The PDK used here is IHP SG13G2 with a modified .lib file: the timing, capacitance and power values were changed, while the .lef, .gds and wire RC files are unchanged. All results below are for the modified .lib, and differ from what the original PDK gives.

==> src/rtl/alu_share_arbiter_if.sv <==
// Bundle of requester, response and ALU-side signals for alu_share_arbiter.
// The arbiter takes the slave view; whoever plays requesters and ALU takes master.
interface alu_share_arbiter_if #(
  parameter int WIDTH = 64
);
  logic [1:0]       req_valid;
  logic [1:0]       req_ready;
  logic [WIDTH-1:0] req0_x;
  logic [WIDTH-1:0] req0_y;
  logic [3:0]       req0_op;
  logic [WIDTH-1:0] req1_x;
  logic [WIDTH-1:0] req1_y;
  logic [3:0]       req1_op;
  logic [1:0]       rsp_valid;
  logic [1:0]       rsp_ready;
  logic [WIDTH-1:0] rsp_result;
  logic             rsp_zero;
  logic             rsp_err;
  logic [WIDTH-1:0] alu_x;
  logic [WIDTH-1:0] alu_y;
  logic [3:0]       alu_ctrl;
  logic [WIDTH-1:0] alu_result;
  logic             alu_zero;
  logic             busy;

  modport slave (
    input  req_valid, req0_x, req0_y, req0_op, req1_x, req1_y, req1_op,
    input  rsp_ready, alu_result, alu_zero,
    output req_ready, rsp_valid, rsp_result, rsp_zero, rsp_err,
    output alu_x, alu_y, alu_ctrl, busy
  );

  modport master (
    output req_valid, req0_x, req0_y, req0_op, req1_x, req1_y, req1_op,
    output rsp_ready, alu_result, alu_zero,
    input  req_ready, rsp_valid, rsp_result, rsp_zero, rsp_err,
    input  alu_x, alu_y, alu_ctrl, busy
  );
endinterface

==> src/rtl/alu_share_arbiter.sv <==
// Round-robin sequencer sharing one combinational ALU between two requesters.
//
//  state | meaning
//  IDLE  | no operation in flight, grant and accept one request
//  EXEC  | registered operands on the ALU, result captured at cycle end
//  RESP  | response held for the owner until it handshakes
module alu_share_arbiter #(
  parameter int WIDTH = 64
) (
  input logic               clk,
  input logic               reset,
  alu_share_arbiter_if.slave bus
);

  typedef enum logic [1:0] {
    IDLE = 2'd0,
    EXEC = 2'd1,
    RESP = 2'd2
  } state_t;

  state_t           state;
  state_t           next_state;
  logic             rr;
  logic             owner;
  logic             grant;
  logic             any_req;
  logic             op_legal;
  logic             rsp_done;
  logic [3:0]       sel_op;
  logic [WIDTH-1:0] sel_x;
  logic [WIDTH-1:0] sel_y;
  logic [1:0]       req_ready;
  logic [1:0]       rsp_valid;

  logic [WIDTH-1:0] alu_x_q;
  logic [WIDTH-1:0] alu_y_q;
  logic [3:0]       alu_ctrl_q;
  logic [WIDTH-1:0] rsp_result_q;
  logic             rsp_zero_q;
  logic             rsp_err_q;
  logic             busy_q;

  // Grant selection: a lone requester wins outright, a tie goes to rr.
  always_comb begin
    any_req = |bus.req_valid;
    grant   = 1'b0;
    case (bus.req_valid)
      2'b01:   grant = 1'b0;
      2'b10:   grant = 1'b1;
      2'b11:   grant = rr;
      default: grant = 1'b0;
    endcase
    sel_x  = grant ? bus.req1_x  : bus.req0_x;
    sel_y  = grant ? bus.req1_y  : bus.req0_y;
    sel_op = grant ? bus.req1_op : bus.req0_op;
    case (sel_op)
      4'd0, 4'd1, 4'd2, 4'd6: op_legal = 1'b1;
      default:                op_legal = 1'b0;
    endcase
  end

  // Next-state and handshake decode; illegal ops skip EXEC so the ALU never sees them.
  always_comb begin
    next_state = state;
    req_ready  = 2'b00;
    rsp_valid  = 2'b00;
    rsp_done   = bus.rsp_ready[owner];
    case (state)
      IDLE: begin
        if (any_req) begin
          req_ready[grant] = 1'b1;
          next_state       = op_legal ? EXEC : RESP;
        end
      end
      EXEC: next_state = RESP;
      RESP: begin
        rsp_valid[owner] = 1'b1;
        if (rsp_done) next_state = IDLE;
      end
      default: next_state = IDLE;
    endcase
  end

  // State register.
  always_ff @(posedge clk) begin
    if (reset) state <= IDLE;
    else       state <= next_state;
  end

  // Operand latch, result capture, owner and round-robin pointer updates.
  always_ff @(posedge clk) begin
    if (reset) begin
      rr           <= 1'b0;
      owner        <= 1'b0;
      alu_x_q      <= '0;
      alu_y_q      <= '0;
      alu_ctrl_q   <= '0;
      rsp_result_q <= '0;
      rsp_zero_q   <= 1'b0;
      rsp_err_q    <= 1'b0;
      busy_q       <= 1'b0;
    end else begin
      busy_q <= (next_state != IDLE);
      case (state)
        IDLE: begin
          if (any_req) begin
            owner <= grant;
            if (op_legal) begin
              alu_x_q    <= sel_x;
              alu_y_q    <= sel_y;
              alu_ctrl_q <= sel_op;
            end else begin
              rsp_result_q <= '0;
              rsp_zero_q   <= 1'b0;
              rsp_err_q    <= 1'b1;
            end
          end
        end
        EXEC: begin
          rsp_result_q <= bus.alu_result;
          rsp_zero_q   <= bus.alu_zero;
          rsp_err_q    <= 1'b0;
        end
        RESP: begin
          if (rsp_done) rr <= ~owner;
        end
        default: ;
      endcase
    end
  end

  assign bus.req_ready  = req_ready;
  assign bus.rsp_valid  = rsp_valid;
  assign bus.rsp_result = rsp_result_q;
  assign bus.rsp_zero   = rsp_zero_q;
  assign bus.rsp_err    = rsp_err_q;
  assign bus.alu_x      = alu_x_q;
  assign bus.alu_y      = alu_y_q;
  assign bus.alu_ctrl   = alu_ctrl_q;
  assign bus.busy       = busy_q;

endmodule

==> src/flat_wrapper.sv <==
// flat-port wrapper written by rule: the top's interface ports become plain ports
module alu_share_arbiter_flat 
#(
  parameter int WIDTH = 64
)
  (clk, reset, bus_req_valid, bus_req0_x, bus_req0_y, bus_req0_op, bus_req1_x, bus_req1_y, bus_req1_op, bus_rsp_ready, bus_alu_result, bus_alu_zero, bus_req_ready, bus_rsp_valid, bus_rsp_result, bus_rsp_zero, bus_rsp_err, bus_alu_x, bus_alu_y, bus_alu_ctrl, bus_busy);
  alu_share_arbiter_if #(.WIDTH(WIDTH)) bus_i ();
  input logic clk;
  input logic reset;
  input wire logic [$bits(bus_i.req_valid)-1:0] bus_req_valid;
  input wire logic [$bits(bus_i.req0_x)-1:0] bus_req0_x;
  input wire logic [$bits(bus_i.req0_y)-1:0] bus_req0_y;
  input wire logic [$bits(bus_i.req0_op)-1:0] bus_req0_op;
  input wire logic [$bits(bus_i.req1_x)-1:0] bus_req1_x;
  input wire logic [$bits(bus_i.req1_y)-1:0] bus_req1_y;
  input wire logic [$bits(bus_i.req1_op)-1:0] bus_req1_op;
  input wire logic [$bits(bus_i.rsp_ready)-1:0] bus_rsp_ready;
  input wire logic [$bits(bus_i.alu_result)-1:0] bus_alu_result;
  input wire logic [$bits(bus_i.alu_zero)-1:0] bus_alu_zero;
  output wire logic [$bits(bus_i.req_ready)-1:0] bus_req_ready;
  output wire logic [$bits(bus_i.rsp_valid)-1:0] bus_rsp_valid;
  output wire logic [$bits(bus_i.rsp_result)-1:0] bus_rsp_result;
  output wire logic [$bits(bus_i.rsp_zero)-1:0] bus_rsp_zero;
  output wire logic [$bits(bus_i.rsp_err)-1:0] bus_rsp_err;
  output wire logic [$bits(bus_i.alu_x)-1:0] bus_alu_x;
  output wire logic [$bits(bus_i.alu_y)-1:0] bus_alu_y;
  output wire logic [$bits(bus_i.alu_ctrl)-1:0] bus_alu_ctrl;
  output wire logic [$bits(bus_i.busy)-1:0] bus_busy;
  assign bus_i.req_valid = bus_req_valid;
  assign bus_i.req0_x = bus_req0_x;
  assign bus_i.req0_y = bus_req0_y;
  assign bus_i.req0_op = bus_req0_op;
  assign bus_i.req1_x = bus_req1_x;
  assign bus_i.req1_y = bus_req1_y;
  assign bus_i.req1_op = bus_req1_op;
  assign bus_i.rsp_ready = bus_rsp_ready;
  assign bus_i.alu_result = bus_alu_result;
  assign bus_i.alu_zero = bus_alu_zero;
  assign bus_req_ready = bus_i.req_ready;
  assign bus_rsp_valid = bus_i.rsp_valid;
  assign bus_rsp_result = bus_i.rsp_result;
  assign bus_rsp_zero = bus_i.rsp_zero;
  assign bus_rsp_err = bus_i.rsp_err;
  assign bus_alu_x = bus_i.alu_x;
  assign bus_alu_y = bus_i.alu_y;
  assign bus_alu_ctrl = bus_i.alu_ctrl;
  assign bus_busy = bus_i.busy;
  alu_share_arbiter #(.WIDTH(WIDTH)) u_core (.clk(clk), .reset(reset), .bus(bus_i));
endmodule
==> config.mk <==
export PLATFORM = ihp-sg13g2
export DESIGN_NAME = alu_share_arbiter_flat
export DESIGN_NICKNAME = d
export VERILOG_FILES = /design/src/rtl/alu_share_arbiter_if.sv /design/src/rtl/alu_share_arbiter.sv /design/src/flat_wrapper.sv
export SDC_FILE = /design/constraint.sdc
export NUM_CORES = 1
export LEC_CHECK = 0
export BUFFER_PORTS_ARGS = -buffer_cell sg13g2_buf_2
export CAP_MARGIN = 20
export CORE_ASPECT_RATIO = 1.4
export CORE_MARGIN = 20
export CORE_UTILIZATION = 53
export CTS_CLUSTER_SIZE = 5
export DETAILED_ROUTE_END_ITERATION = 6
export HOLD_SLACK_MARGIN = 0.08
export LIB_FILES = /design/modified/sg13g2_stdcell_typ_1p20V_25C.lib
export PLACE_DENSITY = 0.84
export SYNTH_ARGS = -nofsm -noshare
export SYNTH_HDL_FRONTEND = slang
export SYNTH_SLANG_ARGS = --single-unit
==> constraint.sdc <==
create_clock -name clk -period 4.26 [get_ports clk]
set_input_delay 0.213 -clock clk [delete_from_list [all_inputs] [get_ports clk]]
set_output_delay 0.213 -clock clk [all_outputs]
set_load 0.05 [all_outputs]
==> ihp-sg13g2_excerpts/config.mk <==
# From ihp-sg13g2/config.mk (excerpt)
# A value set with ?= is a default, which the design's own settings replace.
export DONT_USE_CELLS += \
sg13g2_lgcp_1 \
sg13g2_sighold \
sg13g2_slgcp_1 \
sg13g2_dfrbp_2
export MIN_ROUTING_LAYER    ?= Metal2
export MAX_ROUTING_LAYER    ?= Metal5
==> ihp-sg13g2_excerpts/tech.lef <==
# From ihp-sg13g2/lef/sg13g2_tech.lef (excerpt)
LAYER Metal1
  TYPE ROUTING ;
  DIRECTION HORIZONTAL ;
  PITCH 0.42 ;
  WIDTH 0.16 ;
END Metal1
LAYER Metal2
  TYPE ROUTING ;
  DIRECTION VERTICAL ;
  PITCH 0.48 ;
  WIDTH 0.20 ;
END Metal2
LAYER Metal3
  TYPE ROUTING ;
  DIRECTION HORIZONTAL ;
  PITCH 0.42 ;
  WIDTH 0.20 ;
END Metal3
LAYER Metal4
  TYPE ROUTING ;
  DIRECTION VERTICAL ;
  PITCH 0.48 ;
  WIDTH 0.20 ;
END Metal4
LAYER Metal5
  TYPE ROUTING ;
  DIRECTION HORIZONTAL ;
  PITCH 0.42 ;
  WIDTH 0.20 ;
END Metal5
# From ihp-sg13g2/lef/sg13g2_stdcell.lef (excerpt)
SITE CoreSite
  CLASS CORE ;
  SIZE 0.48 BY 3.78 ;
END CoreSite
==> ihp-sg13g2_excerpts/setRC.tcl <==
# From ihp-sg13g2/setRC.tcl (excerpt)
# kohm/um and pF/um, for estimates until the routed wires are extracted.
set_layer_rc -layer Metal2 -resistance 2.53519E-03 -capacitance 1.69121E-04
set_layer_rc -layer Metal3 -resistance 1.54329E-03 -capacitance 1.82832E-04
set_layer_rc -layer Metal4 -resistance 6.31424E-04 -capacitance 1.66454E-04
set_layer_rc -layer Metal5 -resistance 6.84051E-04 -capacitance 8.57431E-05
set_wire_rc -signal -resistance 2.07259E-03 -capacitance 1.73072E-04
set_wire_rc -clock -resistance 2.48603E-03 -capacitance 1.44812E-04
==> ihp-sg13g2_excerpts/modified/cells.lib <==
/* Modified .lib (not the original IHP SG13G2 values) */
/* An excerpt, not the whole library; the values are the modified ones that the flow read. Cells:
   for some kinds of gate, the type with the most instances after synthesis (run 1). It also covers
   part of the worst setup path after layout (run 1). Delay tables are given for some arcs of that
   path, cut to the rows and columns near its slews and loads. Further tables are examples, with
   their first few index points only. Other cells, attributes and tables are omitted. */
/* /design/modified/sg13g2_stdcell_typ_1p20V_25C.lib (modified) */
library (sg13g2_stdcell_typ_1p20V_25C) {
  delay_model : table_lookup;
  capacitive_load_unit (1,pf);
  leakage_power_unit : "1pW";
  time_unit : "1ns";
  voltage_unit : "1V";
  nom_voltage : 1.2;
  power_lut_template (POWER_7x7ds1) {
    variable_1 : input_transition_time;
    variable_2 : total_output_net_capacitance;
  }
  lu_table_template (TIMING_DELAY_7x7ds1) {
    variable_1 : input_net_transition;
    variable_2 : total_output_net_capacitance;
  }
  power_lut_template (passive_POWER_7x1ds1) {
    variable_1 : input_transition_time;
  }
  cell (sg13g2_a21oi_1) {
    area : 9.072;
    cell_leakage_power : 139.662;
    pin (Y) {
      direction : "output";
      function : "!((A1*A2)+B1)";
      timing () {
        related_pin : "A2";
        timing_sense : negative_unate;
        timing_type : combinational;
        cell_rise (TIMING_DELAY_7x7ds1) {
          index_1 ("0.0966, 0.174");
          index_2 ("0.001, 0.0234, 0.039");
          values ( \
            "0.168743, 0.445863, 0.629554", \
            "0.203276, 0.502376, 0.687835" \
          );
        }
      }
    }
    pin (A1) {
      direction : "input";
      capacitance : 0.00358656;
    }
    pin (A2) {
      direction : "input";
      capacitance : 0.00362889;
    }
    pin (B1) {
      direction : "input";
      capacitance : 0.00342517;
    }
  }
  cell (sg13g2_and2_1) {
    area : 9.072;
    cell_leakage_power : 229.809;
    pin (X) {
      direction : "output";
      function : "(A*B)";
      timing () {
        related_pin : "A";
        timing_sense : positive_unate;
        timing_type : combinational;
        cell_rise (TIMING_DELAY_7x7ds1) {
          index_1 ("0.0186, 0.0966, 0.174");
          index_2 ("0.001, 0.0234, 0.039");
          values ( \
            "0.0921535, 0.187764, 0.248511", \
            "0.136897, 0.233861, 0.294502", \
            "0.166259, 0.264371, 0.325327" \
          );
        }
      }
    }
    pin (A) {
      direction : "input";
      capacitance : 0.00310192;
    }
    pin (B) {
      direction : "input";
      capacitance : 0.00309407;
    }
  }
  cell (sg13g2_buf_1) {
    area : 7.2576;
    cell_leakage_power : 102.595;
    pin (X) {
      direction : "output";
      function : "A";
      timing () {
        related_pin : "A";
        timing_sense : positive_unate;
        timing_type : combinational;
        cell_rise (TIMING_DELAY_7x7ds1) {
          index_1 ("0.0966, 0.174, 0.3294, 0.6408");
          index_2 ("0.0234, 0.039, 0.0648");
          values ( \
            "0.250703, 0.32403, 0.444679", \
            "0.286909, 0.360096, 0.480949", \
            "0.340543, 0.413592, 0.533899", \
            "0.418333, 0.490757, 0.61091" \
          );
        }
      }
    }
    pin (A) {
      direction : "input";
      capacitance : 0.00294241;
    }
  }
  cell (sg13g2_dfrbpq_1) {
    area : 48.9888;
    cell_leakage_power : 801.51;
    pin (Q) {
      direction : "output";
      function : "IQ";
      timing () {
        related_pin : "CLK";
        timing_sense : non_unate;
        timing_type : rising_edge;
        cell_rise (TIMING_DELAY_7x7ds1) {
          index_1 ("0.0186, 0.0966");
          index_2 ("0.0234, 0.039");
          values ( \
            "0.378861, 0.452931", \
            "0.44409, 0.518359" \
          );
        }
      }
    }
    pin (CLK) {
      direction : "input";
      capacitance : 0.00249271;
      internal_power () {
        rise_power (passive_POWER_7x1ds1) {
          index_1 ("0.0186, 0.0966, 0.174");
          values ( \
            "0.0111573, 0.0107671, 0.0107938" \
          );
        }
      }
    }
    pin (D) {
      direction : "input";
      capacitance : 0.00127766;
    }
    pin (RESET_B) {
      direction : "input";
      capacitance : 0.00457799;
    }
    ff (IQ,IQN) {
      clear : "RESET_B'";
      clocked_on : "CLK";
      next_state : "D";
    }
  }
  cell (sg13g2_inv_1) {
    area : 5.4432;
    cell_leakage_power : 55.4428;
    pin (Y) {
      direction : "output";
      function : "!(A)";
      timing () {
        related_pin : "A";
        timing_sense : negative_unate;
        timing_type : combinational;
        cell_rise (TIMING_DELAY_7x7ds1) {
          index_1 ("0.0186, 0.0966, 0.174");
          index_2 ("0.001, 0.0234, 0.039");
          values ( \
            "0.041952, 0.17319, 0.261399", \
            "0.0812601, 0.259853, 0.351578", \
            "0.100897, 0.328501, 0.430923" \
          );
        }
      }
    }
    pin (A) {
      direction : "input";
      capacitance : 0.00263805;
    }
  }
  cell (sg13g2_mux2_1) {
    area : 18.144;
    cell_leakage_power : 418.776;
    pin (X) {
      direction : "output";
      function : "(!S*A0)+(S*A1)";
      timing () {
        related_pin : "A0";
        timing_sense : positive_unate;
        timing_type : combinational;
        cell_rise (TIMING_DELAY_7x7ds1) {
          index_1 ("0.174, 0.3294");
          index_2 ("0.001, 0.0234");
          values ( \
            "0.251169, 0.381288", \
            "0.314336, 0.447052" \
          );
        }
      }
      internal_power () {
        related_pin : "S";
        rise_power (POWER_7x7ds1) {
          index_1 ("0.0186, 0.0966, 0.174");
          index_2 ("0.001, 0.0234, 0.039");
          values ( \
            "0.0143413, 0.0149426, 0.0149861", \
            "0.014197, 0.0147678, 0.0148601", \
            "0.0141477, 0.0146067, 0.014704" \
          );
        }
      }
    }
    pin (A0) {
      direction : "input";
      capacitance : 0.00308641;
    }
    pin (A1) {
      direction : "input";
      capacitance : 0.00320192;
    }
    pin (S) {
      direction : "input";
      capacitance : 0.00560584;
    }
  }
  cell (sg13g2_nand2b_1) {
    area : 9.072;
    pin (Y) {
      direction : "output";
      function : "!(!A_N*B)";
      timing () {
        related_pin : "A_N";
        timing_sense : positive_unate;
        timing_type : combinational;
        cell_rise (TIMING_DELAY_7x7ds1) {
          index_1 ("0.174, 0.3294");
          index_2 ("0.001, 0.0234");
          values ( \
            "0.139482, 0.226791", \
            "0.178308, 0.268551" \
          );
        }
      }
    }
    pin (A_N) {
      direction : "input";
      capacitance : 0.00289241;
    }
    pin (B) {
      direction : "input";
      capacitance : 0.00390273;
    }
  }
  cell (sg13g2_nand3_1) {
    area : 9.072;
    cell_leakage_power : 135.136;
    pin (Y) {
      direction : "output";
      function : "!(A*B*C)";
      timing () {
        related_pin : "C";
        timing_sense : negative_unate;
        timing_type : combinational;
        cell_fall (TIMING_DELAY_7x7ds1) {
          index_1 ("0.174, 0.3294");
          index_2 ("0.001, 0.0234");
          values ( \
            "0.130855, 0.32774", \
            "0.161456, 0.387012" \
          );
        }
      }
    }
    pin (A) {
      direction : "input";
      capacitance : 0.0037149;
    }
    pin (B) {
      direction : "input";
      capacitance : 0.00388224;
    }
    pin (C) {
      direction : "input";
      capacitance : 0.00384313;
    }
  }
  cell (sg13g2_nor2b_1) {
    area : 9.072;
    cell_leakage_power : 158.915;
    pin (Y) {
      direction : "output";
      function : "!(A+!B_N)";
      timing () {
        related_pin : "A";
        timing_sense : negative_unate;
        timing_type : combinational;
        cell_rise (TIMING_DELAY_7x7ds1) {
          index_1 ("0.0186, 0.0966, 0.174");
          index_2 ("0.001, 0.0234");
          values ( \
            "0.0402671, 0.19162", \
            "0.0664097, 0.23183", \
            "0.0805026, 0.269954" \
          );
        }
      }
    }
    pin (A) {
      direction : "input";
      capacitance : 0.00301118;
    }
    pin (B_N) {
      direction : "input";
      capacitance : 0.00233391;
    }
  }
  cell (sg13g2_o21ai_1) {
    area : 9.072;
    cell_leakage_power : 184.894;
    pin (Y) {
      direction : "output";
      function : "!((A1+A2)*B1)";
      timing () {
        related_pin : "A1";
        timing_sense : negative_unate;
        timing_type : combinational;
        cell_rise (TIMING_DELAY_7x7ds1) {
          index_1 ("0.0186, 0.0966, 0.174");
          index_2 ("0.001, 0.0234");
          values ( \
            "0.0975886, 0.326495", \
            "0.139209, 0.373807", \
            "0.166271, 0.414297" \
          );
        }
      }
      internal_power () {
        related_pin : "B1";
        rise_power (POWER_7x7ds1) {
          index_1 ("0.0186, 0.0966");
          index_2 ("0.001, 0.0234, 0.039");
          values ( \
            "0.00217494, 0.00283448, 0.00282469", \
            "0.00197797, 0.00253137, 0.00258141" \
          );
        }
      }
    }
    pin (A1) {
      direction : "input";
      capacitance : 0.00407958;
    }
    pin (A2) {
      direction : "input";
      capacitance : 0.00404213;
    }
    pin (B1) {
      direction : "input";
      capacitance : 0.00388365;
    }
  }
  cell (sg13g2_or3_1) {
    area : 12.7008;
    cell_leakage_power : 147.527;
    pin (X) {
      direction : "output";
      function : "(A+B+C)";
      timing () {
        related_pin : "A";
        timing_sense : positive_unate;
        timing_type : combinational;
        cell_rise (TIMING_DELAY_7x7ds1) {
          index_1 ("0.0186, 0.0966");
          index_2 ("0.001, 0.0234");
          values ( \
            "0.121366, 0.24853", \
            "0.198231, 0.326137" \
          );
        }
      }
    }
    pin (A) {
      direction : "input";
      capacitance : 0.00347627;
    }
    pin (B) {
      direction : "input";
      capacitance : 0.00338702;
    }
    pin (C) {
      direction : "input";
      capacitance : 0.00322013;
    }
  }
  cell (sg13g2_tiehi) {
    area : 7.2576;
    cell_leakage_power : 65.034;
    pin (L_HI) {
      direction : "output";
      function : "1";
    }
  }
}
(results with the modified .lib)
## Word level (Yosys, flattened, before mapping)

Index checks and enable logic that the tools add are counted.

| word-level totals | value |
|---|---|
| register bits after elaboration | 203 |
| output and inout bits | 203 |
| input port bits | 335 |

| cells by class | value |
|---|---|
| mux-type cells | 27 |
| reductions and logical operators | 12 |
| equal/unequal tests | 9 |
| magnitude comparators | 4 |
| bitwise operators | 1 |

Operator list:

| kind | number |
|---|---|
| $mux 64 | 4 |
| $pmux 64 s2 | 1 |
| $mux 2 | 6 |
| $mux 1 | 9 |
| $eq 2x2->1 const B | 3 |
| $pmux 1 s2 | 3 |
| $pmux 2 s3 | 1 |
| $reduce_and 3->1 | 2 |
| $eq 4x1->1 const B | 1 |
| $eq 4x2->1 const B | 1 |
| $eq 4x3->1 const B | 1 |
| $logic_not 4->1 | 1 |
| $lt 1x2->1 const B | 2 |
| $mux 4 | 1 |
| $reduce_and 2->1 | 2 |
| $reduce_bool 2->1 | 2 |
| $reduce_or 4->1 | 1 |
| $demux 1 s1 | 2 |
| $eq 2x1->1 const B | 1 |
| $ge 1x1->1 const B | 2 |
| $logic_and 1x1->1 | 2 |
| $logic_not 2->1 | 1 |
| $ne 2x1->1 const B | 1 |
| $ne 2x2->1 const B | 1 |
| other kinds (2) | 2 |

## Depth between registers and ports, before layout

Gate-level depths: netlist (run 1).

| logic depth | value |
|---|---|
| depth in word-level cells | 10 |
| mapped depth | 8 |
| gate-level depth less buffers | 4 |

## Worst setup path before layout (run 1)

No wires, ideal clock.

| path | value |
|---|---|
| path type | reg2reg |
| start point | register u_core.rr |
| end point | register u_core.alu_y_q[31], in the netlist u_core.bus.alu_y[31] |
| setup slack | 1.882 ns |
| path buffers | 4 |
| stages on the path, launching flop included | 9 |
| period minus slack after synthesis | 2.378 ns |
| library setup time | 0.215 ns |
| arrival | 2.163 ns |
| path through | dfrbpq_1 > nand2b_1 > buf_4 > a221oi_1 > o21ai_1 > buf_2 > buf_8 > buf_8 > mux2_1 |

| between the ends | value |
|---|---|
| longest elaborated chain between the ends | 6 |
| elaborated cells between the ends (all ways) | 10 |
| classes of those cells | 3 x eq/ne; 4 x mux; 3 x reduce/logical |

Ends and longest elaborated chain:

| what | line | source |
|---|---|---|
| start, declared | alu_share_arbiter.sv:23 | `logic rr;` |
| start signal, assigned | alu_share_arbiter.sv:125 | `if (rsp_done) rr <= ~owner;` |
| $pmux 1 s2 (*) | alu_share_arbiter.sv:47 | `case (bus.req_valid)` |
| $mux 4 | alu_share_arbiter.sv:55 | `sel_op = grant ? bus.req1_op : bus.req0_op;` |
| $eq 4x1->1 (tied with other cells) | alu_share_arbiter.sv:56 | `case (sel_op)` |
| $reduce_or 4->1 | alu_share_arbiter.sv:56 |  |
| $mux 1 | alu_share_arbiter.sv:56 |  |
| $reduce_and 3->1 (no line) | n/a |  |
| end signal, assigned | alu_share_arbiter.sv:110 | `alu_y_q <= sel_y;` |
| end, declared | alu_share_arbiter.sv:36 | `logic [WIDTH-1:0] alu_y_q;` |

Mark *: on every way between the ends. The rest lies on a longest branch, timed or not.
A chain may end at the register's enable or synchronous reset.

## Final worst setup path (run 1)

| path | value |
|---|---|
| start point | register u_core.rr |
| end point | register u_core.alu_y_q[8], in the netlist u_core.bus.alu_y[8] |

The elaborated chain is that of the path after synthesis.

## Cells and area after synthesis (run 1), for the excerpt's cell types

Cells by type:

| library cell | number | total area (µm²) |
|---|---|---|
| dfrbpq_1 | 203 | 9,944.7 |
| o21ai_1 | 201 | 1,823.5 |
| a21oi_1 | 137 | 1,242.9 |
| nor2b_1 | 135 | 1,224.7 |
| mux2_1 | 132 | 2,395.0 |
| nand3_1 | 132 | 1,197.5 |
| buf_1 | 108 | 783.8 |
| nand2b_1 | 5 | 45.4 |
| inv_1 | 4 | 21.8 |
| and2_1 | 3 | 27.2 |
| or3_1 | 1 | 12.7 |
| tiehi | 1 | 7.3 |
| other types (10) | 159 | 1,331.8 |
| total | 1,221 | 20,058.2 |

## Cell delays on the worst setup path of the routed design (run 1)

Loads are pin plus wire capacitance. Wire resistance can move a delay away from a plain table lookup.

| start of the path | value |
|---|---|
| path type | reg2reg |
| launch clock arrival | 0.6388 ns |

Arc by arc:

| library cell | arc | transitions | wire delay to the input (ns) | slew at the input (ns) | load capacitance (pF) | cell delay (ns) |
|---|---|---|---|---|---|---|
| dfrbpq_1 | CLK -> Q | rise -> rise | 0.0000 | 0.0420 | 0.0247 | 0.4044 |
| nand2b_1 | A_N -> Y | rise -> rise | 0.0004 | 0.1816 | 0.0180 | 0.2076 |
| buf_1 | A -> X | rise -> rise | 0.0002 | 0.1218 | 0.0515 | 0.3935 |
| buf_1 | A -> X | rise -> rise | 0.0004 | 0.3600 | 0.0594 | 0.5156 |
| buf_1 | A -> X | rise -> rise | 0.0007 | 0.4140 | 0.0486 | 0.4784 |
| buf_1 | A -> X | rise -> rise | 0.0010 | 0.3426 | 0.0400 | 0.4213 |
| nand3_1 | C -> Y | rise -> fall | 0.0004 | 0.2840 | 0.0055 | 0.1962 |
| a21oi_1 | A2 -> Y | fall -> rise | 0.0000 | 0.1296 | 0.0121 | 0.3255 |
| mux2_1 | A0 -> X | rise -> rise | 0.0002 | 0.2903 | 0.0035 | 0.3129 |

| end of the path | value |
|---|---|
| arrival | 3.8978 ns |
| data required time | 4.6919 ns |
| setup slack | 0.7941 ns |

(results with the modified .lib)
==> results of run 1 <==
area by class of cell:
type                            count  share of cell area (%)
Clock inverter                      1                  0.0241
Inverter                            4                  0.0722
Multi-Input combinational cell    888                    29.9
Timing Repair Buffer              787                    24.1
Clock buffer                       57                    7.93
Sequential cell                   203                    33.0
Tie cell                          203                    4.89
cells by family (layout without fill, tap and decap cells):
family,Yosys count,after routing,synth area share [%]
compound gates,339,339,15.4
other cells,1,203,0.0362
mux,132,132,11.9
simple gates,417,417,17.7
buf+inv,129,849,5.42
flops,203,203,49.6
per-stage QoR:
stage / util [%] / power (W) / cells
final: 81.0 / 0.00644 / 2143
after global routing: 81.0 / 0.00657 / 2143
after CTS: 81.0 / 0.00637 / 2143
after detailed placement: 71.7 / 0.00365 / 2020
after global placement: 71.7 / 0.00363 / 2020
after floorplan: - / 0.00334 / 1423
sequential cells by signal, indices dropped and copies added (netlist names):
register               count
u_core.owner               1
u_core.bus.rsp_zero        1
u_core.bus.alu_y          64
u_core.bus.rsp_result     64
u_core.bus.rsp_err         1
u_core.bus.alu_ctrl        4
u_core.rr                  1
u_core.bus.alu_x          64
u_core.bus.busy            1
u_core.state               2
cells in the mapped netlist (all sizes together) (3+ instances only):
cell	n
o21ai	201
a21oi	137
mux2	132
dfrbpq	203
and2	3
nand2b	5
buf	125
nand3	132
nor2	5
inv	4
nand2	132
nor2b	135
worst paths after layout:
path / to
max: u_core.bus.alu_y[8]$_SDFFE_PP0P_
min reg2reg: u_core.bus.alu_ctrl[3]$_SDFFE_PP0P_
min: u_core.bus.alu_y[5]$_SDFFE_PP0P_
max reg2reg: u_core.bus.alu_y[8]$_SDFFE_PP0P_
power breakdown:
group          switching [W]  total [W]  internal, W
combinational       0.000545   0.000948     0.000403
clock               0.000805    0.00275      0.00194
sequential         0.0000370    0.00275      0.00271
total                0.00139    0.00644      0.00506
routing by layer:
| metal | GRT usage (%) | up-vias | part of all wire [%] |
|---|---|---|---|
| Metal1 | - | 6027 | - |
| Metal2 | 41.6 | 6097 | 48 |
| Metal3 | 25.3 | 781 | 44 |
| Metal4 | 1.36 | 15 | 7.7 |
| Metal5 | 0.0503 | - | 0.23 |
worst register-to-register path: stages, from the launching register on:
cell and delay (ns):
dfrbpq_1 0.40, nand2b_1 0.21, buf_1 0.39, buf_1 0.52
buf_1 0.48, buf_1 0.42, nand3_1 0.20, a21oi_1 0.33
mux2_1 0.31
==> impl_metrics.yaml, run 1 <==
setup_path:
  max_stage_delay_ns: 0.52
  path_delay_family: "buffers and inverters"
  critPathSlowestCell: "buf_1"
  r2r_slack_ns: 0.79
  critPathRequiredTime_ns: 4.69
  cp_num_buf_inv: 4
  cp.depth: 8
  path_class: "flip-flop to flip-flop"
  worstPathArrival_ns: 3.90
  path_cells: "nand2b_1, buf_1, buf_1, buf_1, buf_1, nand3_1, a21oi_1, mux2_1"
  critPathLaunch: "u_core.rr$_SDFFE_PP0P_"
  end_kind: "flip-flop"
  crit_top_cell: "buf_1"
  cp-start-kind: "flip-flop"
  r2r-start: "u_core.rr$_SDFFE_PP0P_"
  crit_fanout: 8
  ff2ff_path_depth: 8
clocking:
  cts_root_buf: "buf_8"
  cts_buffer_depth: 3
  cts_setup_buffers: 0
  htreeDepth: 3
  post_cts_resized: 0
  clk_pin_slew_ns: 0.04
  cts.sinks: 203
  holdBufCountCts: 65
  clk_latency_ns: 0.66
  tritoncts: "done"
  cts_buffers: 50
cells_and_area:
  nets: 2472
  drive_gt1_share_pct: 27.9
  final_cell_mix: "539 x buf_2, 203 x dfrbpq_1, 203 x tiehi, 201 x o21ai_1, 183 x buf_1"
  syn2layout_area_growth_pct: 50.3
  final_common_cell: "buf_2"
  regArea_um2: 9940
  antennaDiodeCount: 0
  multi_input_area_um2: 9030
  fillers: 1327
  post-route-cell-area_um2: 30100
min_path:
  min_path_type: "primary input to flip-flop"
  hp-start: "bus_req1_y[5]"
  whs_path_depth: 4
outcome:
  status: "finished clean"
yosys:
  synthCells: 1221
  ys_ff_latch: 203
  syn_area_um2: 20100
  yosys_warnings: 1
  yosys.area.top_type: "dfrbpq_1"
  synthDominantCellAreaShare_pct: 49.6
  avgSynthCellArea_um2: 16.4
  synth_area_leaders: "dfrbpq_1 50%, mux2_1 12%, o21ai_1 9.1%"
  synth_ff_type: "dfrbpq_1"
  yosysUniqueCellTypes: 22
  ys_seq_area_share_pct: 49.6
routing:
  ant_nets: 0
  wl_metal3_mm: 31.7
  vias_per_cell: 6.03
  metal2_length_mm: 34.3
  routed-wl-metal4_mm: 5.51
  via_count: 12920
  drc: 0
  wirelength_mm: 71.6
  dr.pass1.iters: 4
  dr.first_iter.drc_count: 899
  wl_per_cell_um: 33.4
floorplan:
  rows: 60
  die_h_um: 270
  nWellTaps: 0
  pin_count: 538
  fp.coreArea_um2: 37200
  die_w_um: 204
  dieArea_um2: 55200
  initial_core_util_pct: 53.9
sta:
  max_slew_margin_pct: 73.5
  fin_tns_setup_ns: 0
  worst_pin_slew_ns: 0.666
  rsz0062_at_grt: "no"
  finalHoldViolCount: 0
  setup_viol: 0
  drv_fanout: 0
  fin_crit_sh_pct: 81.4
  fmax_mhz: 289
  slew_violations: 0
  setup_slack_ns: 0.794
  holdWs_ns: 0.149
  finalCriticalPeriod_ns: 3.47
  final.setup_skew_ns: 0.0191
grt:
  gr-total-overflow: 0
  grt_pass1_wl_mm: 102
  grt_start_max_net_pins: 9
  grt_pass1_vias: 12696
  track_usage_pct: 16.6
  antenna_found_initial: 0
flow_run:
  maxCapViolCount: 0
placed_design:
  dpl_cell_area_um2: 26700
  place_ws_ns: 0.846
  portBuffers: 537
  place_hpwl_mm: 51.0
  place_congestion: 0.652
pwr:
  leakage_nw: 862
  vdd_ir_drop_max_mv: 3.15
  power_density_nw_per_um2: 214
Power figures use the tool's default switching activity.
==> run 2: changes to the inputs <==
Settings changed: CORE_UTILIZATION 53 to 45, PLACE_DENSITY 0.84 to 0.75.
Clock period 4.26 ns to 3 ns, I/O delays scaled along.
(results with the modified .lib)
==> impl_metrics.yaml, run 2 (synthesis results as in run 1) <==
outcome:
  status: "finished clean"
flow_run:
  maxCapViolCount: 0
sta:
  final.setup_skew_ns: 0.0199
  finalCriticalPeriod_ns: 2.76
  worst_pin_slew_ns: 0.426
  rsz0062_at_grt: "no"
  max_slew_margin_pct: 83.0
  finalHoldViolCount: 0
  fin_tns_setup_ns: 0
  fmax_mhz: 362
  fin_crit_sh_pct: 92.0
  setup_viol: 0
  drv_fanout: 0
  slew_violations: 0
placed_design:
  place_congestion: 0.641
  portBuffers: 537
  place_hpwl_mm: 51.9
routing:
  routed-wl-metal4_mm: 4.80
  via_count: 12807
  metal2_length_mm: 33.6
  dr.pass1.iters: 5
  wl_metal3_mm: 30.3
  dr.first_iter.drc_count: 1019
  ant_nets: 0
  wl_per_cell_um: 31.4
  top_layer: "Metal5"
  drc: 0
  vias_per_cell: 5.82
  wirelength_mm: 69.0
floorplan:
  dieArea_um2: 63300
  nWellTaps: 0
  initial_core_util_pct: 45.8
  die_w_um: 218
  fp.coreArea_um2: 43800
  die_h_um: 290
  pin_count: 538
  rows: 65
min_path:
  hp-start: "bus_rsp_ready[1]"
  whs_path_depth: 5
  min_path_type: "primary input to flip-flop"
  hold_end: "u_core.rr$_SDFFE_PP0P_"
pwr:
  seqPwrFrac_pct: 42.4
  finalPower_w: 0.00917
  vdd_ir_drop_max_mv: 9.58
  leakage_nw: 1240
  netSwitchingFraction_pct: 21.1
  switchingPower_w: 0.00193
  internal_power_w: 0.00724
  power_density_nw_per_um2: 296
  combinationalPowerShare_pct: 15.3
  p_clk_share_pct: 42.2
grt:
  antenna_found_initial: 0
  grt_start_max_net_pins: 9
  grt_pass1_vias: 12750
  gr-total-overflow: 0
  grt_pass1_wl_mm: 99.7
  track_usage_pct: 14.0
setup_path:
  cp-start-kind: "flip-flop"
  cp_num_buf_inv: 3
  r2r_slack_ns: 0.24
  critPathRequiredTime_ns: 3.41
  r2r-start: "u_core.rr$_SDFFE_PP0P_"
  end_kind: "flip-flop"
  critPathSlowestCell: "a221oi_1"
  max_stage_delay_ns: 0.47
  worstPathArrival_ns: 3.17
  ff2ff_path_depth: 7
  path_cells: "nand2b_2, a221oi_1, o21ai_1, buf_8, buf_2, buf_1, mux2_1"
  r2r_end: "u_core.bus.alu_y[55]$_SDFFE_PP0P_"
  path_class: "flip-flop to flip-flop"
  path_delay_family: "buffers and inverters"
  crit_fanout: 8
clocking:
  cts.sinks: 203
  htreeDepth: 3
  cts_root_buf: "buf_8"
  clk_pin_slew_ns: 0.04
  cts_buffers: 50
  cts_buffer_depth: 3
  clk_latency_ns: 0.65
  tritoncts: "done"
cells_and_area:
  final_common_cell: "buf_2"
  nets: 2528
  antennaDiodeCount: 0
  syn2layout_area_growth_pct: 54.5
  final_cell_mix: "565 x buf_2, 203 x dfrbpq_1, 203 x tiehi, 201 x o21ai_1, 177 x buf_1"
  drive_gt1_share_pct: 29.0
## run 2: cell types whose count changed in the layout (fill, tap and decap cells not counted), sizes merged
cell	delta
buf	+32
dlygate4sd3	+24
## run 2: worst max path at each step
stage	end	cells after the start	startpoint
CTS	u_core.bus.alu_x[5]$_SDFFE_PP0P_	7	u_core.rr$_SDFFE_PP0P_
finish	u_core.bus.alu_y[55]$_SDFFE_PP0P_	7	u_core.rr$_SDFFE_PP0P_
global placement	u_core.bus.alu_x[8]$_SDFFE_PP0P_	7	u_core.rr$_SDFFE_PP0P_
detailed placement	u_core.bus.alu_x[5]$_SDFFE_PP0P_	7	u_core.rr$_SDFFE_PP0P_
floorplan	u_core.bus.alu_y[31]$_SDFFE_PP0P_	8	u_core.rr$_SDFFE_PP0P_
global route	u_core.bus.alu_y[40]$_SDFFE_PP0P_	7	u_core.rr$_SDFFE_PP0P_
## run 2: worst min-delay path, cell delays in order
cell and delay (ns):
buf_2 0.10, inv_1 0.07, o21ai_1 0.15, o21ai_1 0.09, and2_1 0.12
## run 2: routing by layer
metal   track usage (%)  vias to the layer above
Metal5            0.115                        -
Metal4             1.27                       27
Metal3             21.7                      711
Metal2             34.5                     5923
Metal1                -                     6146
## run 2: repair_timing
action | CTS | global route
setup buffers | 0 | 1
resized for setup | 2 | 2
hold endpoints to repair | 80 | 1
pin swaps | 0 | 1
setup endpoints to repair | 1 | 58
hold buffers | 88 | 1
## run 2: area by class of cell
cell class | count | area, um2
fillers | 1931 | 12800
multi-input cells | 888 | 9030
clock buffers | 57 | 2390
clock inverters | 1 | 7.26
flip-flops and latches | 203 | 9940
tie cells | 203 | 1470
repair buffers | 843 | 8120
inverters | 4 | 21.8
## run 2: per-stage QoR
step                      setup WS [ns]  std cells  utilization [%]  hold slack (ns)  area, um2
after floorplan                   0.622       1423                -            0.307      21500
after global placement           0.0467       2051             62.0            0.425      27100
after detailed placement         0.0209       2051             62.0            0.432      27100
after CTS                       0.00648       2197             70.7           0.0802      31000
after global routing             0.0273       2199             70.8           0.0903      31000
final                             0.239       2199             70.8            0.117      31000
## run 2: power groups by stage
stage               Combinational (W)  Clock (W)  Sequential [W]
floorplan                    0.000627          0         0.00412
global placement              0.00127          0         0.00394
detailed placement            0.00129          0         0.00395
CTS                           0.00137    0.00388         0.00389
global route                  0.00149    0.00401         0.00390
finish                        0.00140    0.00387         0.00389
